`src/rtl/seq_det_pkg.sv`:
```
// Shared types and defaults for the serial pattern detector.
package seq_det_pkg;

  localparam int DEF_MAX_LEN = 8;
  localparam int DEF_DIVISOR = 12_500_000;
  localparam int DEF_CNT_W   = 16;

  typedef enum logic [1:0] {
    IDLE = 2'd0,
    RUN  = 2'd1,
    HOLD = 2'd2
  } state_t;

  // A pattern shorter than two bits is meaningless; longer than the shift register cannot be compared.
  function automatic logic len_legal(input int len, input int max_len);
    return (len >= 2) && (len <= max_len);
  endfunction

endpackage

```
`src/rtl/tick_gen.sv`:
```
// Bit-sample tick generator: one tick every DIVISOR enabled cycles, phase held while disabled.
module tick_gen
  import seq_det_pkg::*;
#(
  parameter int DIVISOR = DEF_DIVISOR
) (
  input  logic clk,
  input  logic rst,
  input  logic en,
  input  logic clr,
  output logic tick
);

  localparam int TW = (DIVISOR > 1) ? $clog2(DIVISOR) : 1;
  localparam logic [TW-1:0] LAST = TW'(DIVISOR - 1);

  logic [TW-1:0] cnt;

  // Count 0..DIVISOR-1 while enabled; hold the phase when disabled so a pause resumes mid-period.
  always_ff @(posedge clk or posedge rst) begin
    if (rst) begin
      cnt <= '0;
    end else if (clr) begin
      cnt <= '0;
    end else if (en) begin
      cnt <= (cnt == LAST) ? '0 : cnt + 1'b1;
    end
  end

  assign tick = en && (cnt == LAST);

endmodule

```
`src/rtl/seq_detect_ctrl.sv`:
```
// Configurable serial pattern detector with run/hold control and a saturating match counter.
module seq_detect_ctrl
  import seq_det_pkg::*;
#(
  parameter int MAX_LEN = DEF_MAX_LEN,
  parameter int DIVISOR = DEF_DIVISOR,
  parameter int CNT_W   = DEF_CNT_W,
  localparam int LEN_W  = $clog2(MAX_LEN) + 1
) (
  input  logic               clk,
  input  logic               rst,
  input  logic               cfg_valid,
  output logic               cfg_ready,
  input  logic [MAX_LEN-1:0] cfg_pattern,
  input  logic [LEN_W-1:0]   cfg_len,
  input  logic               cfg_overlap,
  output logic               cfg_err,
  input  logic               start,
  input  logic               stop,
  input  logic               pause,
  input  logic               count_clr,
  input  logic               inp_stream,
  output logic               match_pulse,
  output logic [CNT_W-1:0]   match_count,
  output logic               busy
);

  localparam int BITS_W = $clog2(MAX_LEN + 1);
  localparam logic [BITS_W-1:0] BITS_FULL = BITS_W'(MAX_LEN);

  state_t state, state_nxt;

  logic [MAX_LEN-1:0] pattern_q;
  logic [LEN_W-1:0]   len_q;
  logic               overlap_q;
  logic               loaded_q;
  logic [MAX_LEN-1:0] shreg_q;
  logic [BITS_W-1:0]  bits_q;
  logic               cfg_err_q;
  logic               match_pulse_q;
  logic [CNT_W-1:0]   count_q;

  logic               cfg_accept;
  logic               cfg_legal;
  logic               start_run;
  logic               tick;
  logic [MAX_LEN-1:0] shreg_shifted;
  logic [BITS_W-1:0]  bits_inc;
  logic [MAX_LEN-1:0] len_mask;
  logic               match_now;

  assign cfg_accept = cfg_valid && cfg_ready;
  assign cfg_legal  = len_legal(int'(cfg_len), MAX_LEN);
  assign start_run  = (state == IDLE) && start && !stop && loaded_q;

  tick_gen #(
    .DIVISOR(DIVISOR)
  ) u_tick_gen (
    .clk (clk),
    .rst (rst),
    .en  (state == RUN),
    .clr (start_run),
    .tick(tick)
  );

  // State register.
  always_ff @(posedge clk or posedge rst) begin
    if (rst) state <= IDLE;
    else     state <= state_nxt;
  end

  // Next state and status outputs; stop always wins over start and pause.
  always_comb begin
    state_nxt = state;
    cfg_ready = 1'b0;
    busy      = 1'b0;
    case (state)
      IDLE: begin
        cfg_ready = 1'b1;
        if (start && loaded_q && !stop) state_nxt = RUN;
      end
      RUN: begin
        busy = 1'b1;
        if (stop)       state_nxt = IDLE;
        else if (pause) state_nxt = HOLD;
      end
      HOLD: begin
        busy = 1'b1;
        if (stop)        state_nxt = IDLE;
        else if (!pause) state_nxt = RUN;
      end
      default: state_nxt = IDLE;
    endcase
  end

  // Shift-and-compare datapath: window mask for the active length and the match decision for this tick.
  always_comb begin
    shreg_shifted = {shreg_q[MAX_LEN-2:0], inp_stream};
    bits_inc      = (bits_q == BITS_FULL) ? bits_q : bits_q + 1'b1;
    len_mask      = '0;
    for (int i = 0; i < MAX_LEN; i++) begin
      len_mask[i] = (i < int'(len_q));
    end
    match_now = tick && (int'(bits_inc) >= int'(len_q)) &&
                (((shreg_shifted ^ pattern_q) & len_mask) == '0);
  end

  // Configuration capture; an illegal length leaves the stored setup untouched and flags an error.
  always_ff @(posedge clk or posedge rst) begin
    if (rst) begin
      pattern_q <= '0;
      len_q     <= '0;
      overlap_q <= 1'b0;
      loaded_q  <= 1'b0;
      cfg_err_q <= 1'b0;
    end else begin
      cfg_err_q <= cfg_accept && !cfg_legal;
      if (cfg_accept && cfg_legal) begin
        pattern_q <= cfg_pattern;
        len_q     <= cfg_len;
        overlap_q <= cfg_overlap;
        loaded_q  <= 1'b1;
      end
    end
  end

  // Shift register and bit history; a non-overlapping match starts the window afresh.
  always_ff @(posedge clk or posedge rst) begin
    if (rst) begin
      shreg_q <= '0;
      bits_q  <= '0;
    end else if (start_run) begin
      shreg_q <= '0;
      bits_q  <= '0;
    end else if (tick) begin
      if (match_now && !overlap_q) begin
        shreg_q <= '0;
        bits_q  <= '0;
      end else begin
        shreg_q <= shreg_shifted;
        bits_q  <= bits_inc;
      end
    end
  end

  // Match pulse lands the cycle after its tick; the counter follows the pulse and clear beats increment.
  always_ff @(posedge clk or posedge rst) begin
    if (rst) begin
      match_pulse_q <= 1'b0;
      count_q       <= '0;
    end else begin
      match_pulse_q <= match_now;
      if (count_clr)                         count_q <= '0;
      else if (match_pulse_q && count_q != '1) count_q <= count_q + 1'b1;
    end
  end

  assign cfg_err     = cfg_err_q;
  assign match_pulse = match_pulse_q;
  assign match_count = count_q;

endmodule

```
`config.mk`:
```
export PLATFORM = asap7
export DESIGN_NAME = seq_detect_ctrl
export DESIGN_NICKNAME = d
export VERILOG_FILES = /design/src/rtl/seq_det_pkg.sv /design/src/rtl/tick_gen.sv /design/src/rtl/seq_detect_ctrl.sv
export SDC_FILE = /design/constraint.sdc
export NUM_CORES = 1
export LEC_CHECK = 0
export BUFFER_PORTS_ARGS = -buffer_cell BUFx2_ASAP7_75t_R
export CAP_MARGIN = 0
export CORE_ASPECT_RATIO = 1.75
export CORE_MARGIN = 0.5
export CORE_UTILIZATION = 62
export CORNER = TC
export CTS_BUF_LIST = BUFx8_ASAP7_75t_R
export DETAILED_ROUTE_END_ITERATION = 12
export GPL_TIMING_DRIVEN = 0
export HOLD_SLACK_MARGIN = 5.0
export PLACE_DENSITY = 0.89
export SETUP_SLACK_MARGIN = 20.0
export SYNTH_ARGS = -nofsm -noshare
export SYNTH_HDL_FRONTEND = slang
export SYNTH_SLANG_ARGS = --single-unit
```
`constraint.sdc`:
```
# times in ps, capacitances in fF
create_clock -name clk -period 1040 [get_ports clk]
set_input_delay 104 -clock clk [delete_from_list [all_inputs] [get_ports clk]]
set_output_delay 104 -clock clk [all_outputs]
set_load 1 [all_outputs]
```
* Yosys cells after proc, flatten, opt, wreduce, memory -nomap -nowiden
Cells that the tools add are included.
** Storage, ports and cells
- Register bits :: 69
- Input port bits :: 21
- Output and inout bits :: 20
- Logic and storage cells :: 79
** Operators by class
- $add $sub $neg :: 3
- Magnitude comparators :: 11
- Equal/unequal tests :: 8
- Multiplexer cells :: 20
- Bitwise logic cells :: 2
- Reductions and logical operators :: 24
** Operator list (count)
- $mux 24 :: 3
- $mux 16 :: 2
- $add 24x1->24 const B :: 1
- $eq 24x24->1 const B :: 1
- $mux 7 :: 3
- $add 16x1->16 const B :: 1
- $lt 3x4->1 const A :: 4
- $mux 4 :: 4
- $ne 16x16->1 const B :: 1
- $logic_and 1x1->1 :: 14
- $mux 2 :: 5
- $and 8x8->8 :: 1
- $logic_not 8->1 :: 1
- $lt 1x4->1 const A :: 2
- $lt 2x4->1 const A :: 2
- $xor 8x8->8 :: 1
- $ne 3x3->1 const B :: 2
- $pmux 2 s3 :: 1
- $reduce_bool 2->1 :: 3
- $add 4x1->4 const B :: 1
- $eq 4x4->1 const B :: 1
- $ge 4x2->1 const B :: 1
- $ge 4x4->1 :: 1
- $le 4x4->1 const B :: 1
- other kinds (8) :: 11

* Depth between registers and ports, before layout
- Depth after elaboration :: 9
- Mapped depth :: 9
- Gate-level depth less buffers :: 7

* By module
From an unflattened synthesis, not the netlist that was laid out.
** Unflattened totals
- Cells, all modules :: 393
- Area total of the unflattened synthesis :: 57.708 um^2
** By module, submodules not included
- seq_detect_ctrl :: instances 1, cells each 249, area each 36.887 um^2, sequential area each 17.059 um^2
- tick_gen :: instances 1, cells each 144, area each 20.820 um^2, sequential area each 9.098 um^2

* Worst setup path before layout
OpenSTA, ideal clock, no wires.
- Path kind :: in2reg
- Start :: input start
- End :: register u_tick_gen.cnt[13]
- Library setup time :: 18.8 ps
- Data arrival time :: 338.7 ps
- Setup slack :: 682.5 ps
- Cell stages on the path :: 8
- Path buffers :: 1
- Cells stage by stage :: INVx1 > OR5x1 > BUFx2 > AO21x1 > OR3x1 > OR3x1 > XOR2x2 > AND2x2
** Between the ends
- Cells in the longest elaborated chain, start to end :: 4
- Elaborated cells on any way between the ends :: 5
- Those cells by class :: 1 x mux; 4 x reduce/logical
** RTL lines
- start, declared :: line seq_detect_ctrl.sv:18 : input logic start,
- $logic_and 1x1->1 (*) (3 in series) :: line seq_detect_ctrl.sv:54 : assign start_run = (state == IDLE) && start && !stop && loaded_q;
- $mux 24 / $reduce_bool 2->1 (equally long branches)
- end signal, assigned :: line tick_gen.sv:26 : cnt <= (cnt == LAST) ? '0 : cnt + 1'b1;
- end, declared :: line tick_gen.sv:17 : logic [TW-1:0] cnt;
Every way passes the cells marked *; elsewhere a longest branch is shown, timed or not.
A chain may end at the register's enable or synchronous reset.

* Worst setup path after layout
- Start :: register state[0]
- End :: register u_tick_gen.cnt[13]
** Between the ends
- Cells in the longest elaborated chain, start to end :: 5
- Elaborated cells on any way between the ends :: 7
- Those cells by class :: 1 x eq/ne; 1 x mux; 5 x reduce/logical
** RTL lines
- start, declared :: line seq_detect_ctrl.sv:31 : state_t state, state_nxt;
- start signal, assigned :: line seq_detect_ctrl.sv:69 : else state <= state_nxt;
- $logic_not 2->1 :: line seq_detect_ctrl.sv:54
- $logic_and 1x1->1 (3 in series) :: line seq_detect_ctrl.sv:54
- $mux 24 / $reduce_bool 2->1 (equally long branches)
Several ways; a longest one is shown, not always the timed one.

==> metrics.md <==
| Metric | Value |
|---|---|
| M2 wire length | 315 um |
| Post-route insts no fill | 624 |
| Layout area overhead | 19.8% |
| Library cells used by synthesis | 35 |
| XOR/XNOR Fraction of Synth Area | 6.99% |
| Setup TNS | 0 ps |
| Area fraction in compound gates after synthesis | 14.1% |
| CTS root buffer | BUFx8 |
| Status | completed |
| Setup violators final | 0 |
| Crit share post-route | 36.7% |
| M4 Wirelength | 69 um |
| Crit path kind | flip-flop to flip-flop |
| Pin count of the biggest net entering global routing | 29 |
| Final core utilization | 75.1% |
| Residual DRC | 0 |
| H-tree Lvls | 3 |
| FF+latch count, synth | 69 |
| Drt wl/cell | 1.71 um |
| Worst-path fanout max | 9 |
| Min-delay src | count_clr |
| Area share of fa/ha/maj cells after synthesis | 0% |
| Total iterations of the first detailed-routing run | 2 |
| Die X | 8.29 um |
| Ys async rst share | 100% |
| CTS tree | built |
| Total GRT Usage | 12.3% |
| PostCTS Resize Cnt | 0 |
| Die area | 114 sq um |
| Top_reg_cell synth | DFFASRHQNx1 |
| Max cap viols | 0 |
| Syn avg cell area | 0.143 sq um |
| Worst Reg2Reg Path Length in Cells | 8 |
| Worst hold endpoint | match_count[15] |
| CORE AREA | 91.8 sq um |
| Initial drt markers | 80 |
| Final net count | 546 |
| Hold Path Class | input pin to flip-flop |
| Routed wl M3 | 647 um |
| First-pass GRT wire length | 1770 um |
| Post-CTS setup buffers | 0 |
| Power Total | 0.198 mW |
| Slew of the pin with the lowest slew margin | 106 ps |
| Most frequent cells in the layout | 69 x DFFASRHQNx1, 69 x TIEHIx1, 57 x INVx1 |
| Clk slew on worst S/H paths | 14 ps |
| Worst-skew pair later-pin latency | 54 ps |
| Hold_buf cts | 0 |
| Vias | 4125 |
| Startpoint Class | flip-flop |
| CTS buffer count | 9 |
| Routed wire length | 1070 um |
| Simple-gate portion of the synthesized area | 26.9% |
| Worst slew margin | 66.9% |
| Worst Clk Skew | 2.94 ps |
| Unrepaired setup endpoints after global routing | no |
| Placer Congestion | 0.531 |
| Placed cells | 608 |
| Final ANT Viol Nets | 0 |
| PwrDens | 2870 nW/um^2 |
| Clk sinks | 69 |
| Diodes inserted | 0 |
| Routed vias/inst | 6.61 |
| Initial core utilization | 62.7% |
| Cells after Synth | 404 |
| WHS Path Cells | 2 |
| Share of layout cells above drive strength 1 | 29.4% |
| Number of I/O pins | 41 |
| R2R Setup Slk | 658 ps |
| Reg-to-reg startpoint | state[0] |
| Tmin final | 382 ps |
| Row Count | 47 |
| Max Fclk | 2620 MHz |
| FF-to-FF End | u_tick_gen.cnt[13] |
| Post-DP HPWL | 820 um |
| Clk buf depth | 2 |
| Final Hold Vio Count | 0 |
| PortBufs | 40 |
| GR Overflow Total | 0 |
| Vias in the first global route | 4068 |
| Critical Path RT | 1076 ps |
| CP arrival | 418 ps |
| Largest family of logic cells by synthesized area | simple AND/OR/NAND/NOR gates |
| Leak | 50.3 nW |
| Worst IR Drop VDD | 899 uV |
| Synthesized area | 57.6 sq um |
| Sequential area share after synthesis | 45.4% |
| Crit. End Element | flip-flop |
| Synthesis Warnings | 1 |
| Max Slew Vio Count | 0 |
| Die height | 13.7 um |
==> routing by layer <==
metal	vias up	track usage [%]	part of all wire [%]
M1	1549	-	-
M2	2305	22.7	29
M6	0	0	0
M3	227	29.1	61
M7	-	0	0
M4	44	2.74	6.5
M5	0	4.49	3.4
==> sequential cells by signal, indices dropped and copies added (netlist names) <==
register	flops
bits_q	4
shreg_q	7
cfg_err	1
u_tick_gen.cnt	24
loaded_q	1
state	2
match_pulse	1
overlap_q	1
pattern_q	8
match_count	16
len_q	4
==> per-stage QoR <==
| stage | worst slack, ps | hold slack (ps) | cell area, sq um |
|---|---|---|---|
| 5_1_grt | 648 | 64.0 | 69.0 |
| 3_3_place_gp | 651 | 65.5 | 66.2 |
| 2_1_floorplan | 683 | 63.0 | 60.6 |
| 3_5_place_dp | 647 | 68.7 | 66.8 |
| 6_report | 658 | 65.6 | 69.0 |
| 4_1_cts | 661 | 64.8 | 69.0 |
==> layout make-up <==
cell class,instances,area [sq um]
multi-input cells,263,27.6
plain buffers,17,1.39
clock inverters,5,0.233
tie cells,69,3.02
inverters,54,2.38
fillers,452,22.8
repair buffers,42,3.50
well taps,94,2.74
clock buffers,11,1.92
flip-flops and latches,69,26.2
==> how the worst max path moves through the flow <==
stage	end	startpoint	cells after the start
detailed placement	u_tick_gen.cnt[13]	start	9
global route	u_tick_gen.cnt[13]	state[0]	8
floorplan	u_tick_gen.cnt[13]	start	8
CTS	u_tick_gen.cnt[13]	state[0]	8
finish	u_tick_gen.cnt[13]	state[0]	8
global placement	u_tick_gen.cnt[13]	start	9
==> report_power, final <==
part | internal, mW | switching (mW) | leakage [nW] | total [mW]
logic | 0.0301 | 0.0317 | 36.9 | 0.0618
clock network | 0.0366 | 0.0279 | 2.78 | 0.0645
registers | 0.0636 | 0.00833 | 10.6 | 0.0720
total | 0.130 | 0.0679 | 50.3 | 0.198
==> Yosys cell counts, types with 2 or more instances <==
library cell | instances | share of area, %
NAND2x1 | 24 | 3.6
OAI21x1 | 14 | 2.8
OR2x2 | 15 | 2.3
AO21x1 | 17 | 2.6
AND2x2 | 16 | 2.4
XOR2x2 | 9 | 2.5
BUFx6f | 2 | 0.51
AND3x1 | 32 | 4.9
DFFASRHQNx1 | 69 | 45
OA211x2 | 5 | 1.0
AOI22x1 | 2 | 0.51
OR5x1 | 8 | 1.6
OA21x2 | 15 | 2.7
NOR3x1 | 2 | 0.56
BUFx2 | 15 | 1.9
OR3x1 | 35 | 5.3
NOR2x1 | 5 | 0.76
OR4x1 | 21 | 3.7
XNOR2x2 | 15 | 4.2
AND4x1 | 3 | 0.53
INVx1 | 54 | 4.1
OA31x2 | 3 | 1.1
AOI21x1 | 11 | 2.2
==> critical path, cell delays in order (launching register included) <==
cell and delay [ps]:
DFFASRHQNx1 79, INVx1 34, OR5x1 50, BUFx2 31, AO21x1 32, OR3x1 43, OR3x1 39, XOR2x2 36
AND2x2 19
==> logic make-up (layout without fill, tap and decap cells) <==
group	count (synthesis)	count (layout)
xor+xnor	25	25
other cells	1	69
compound gates	72	72
buf+inv	71	129
simple gates	166	166
flops	69	69
(Power assumes the default switching activity.)
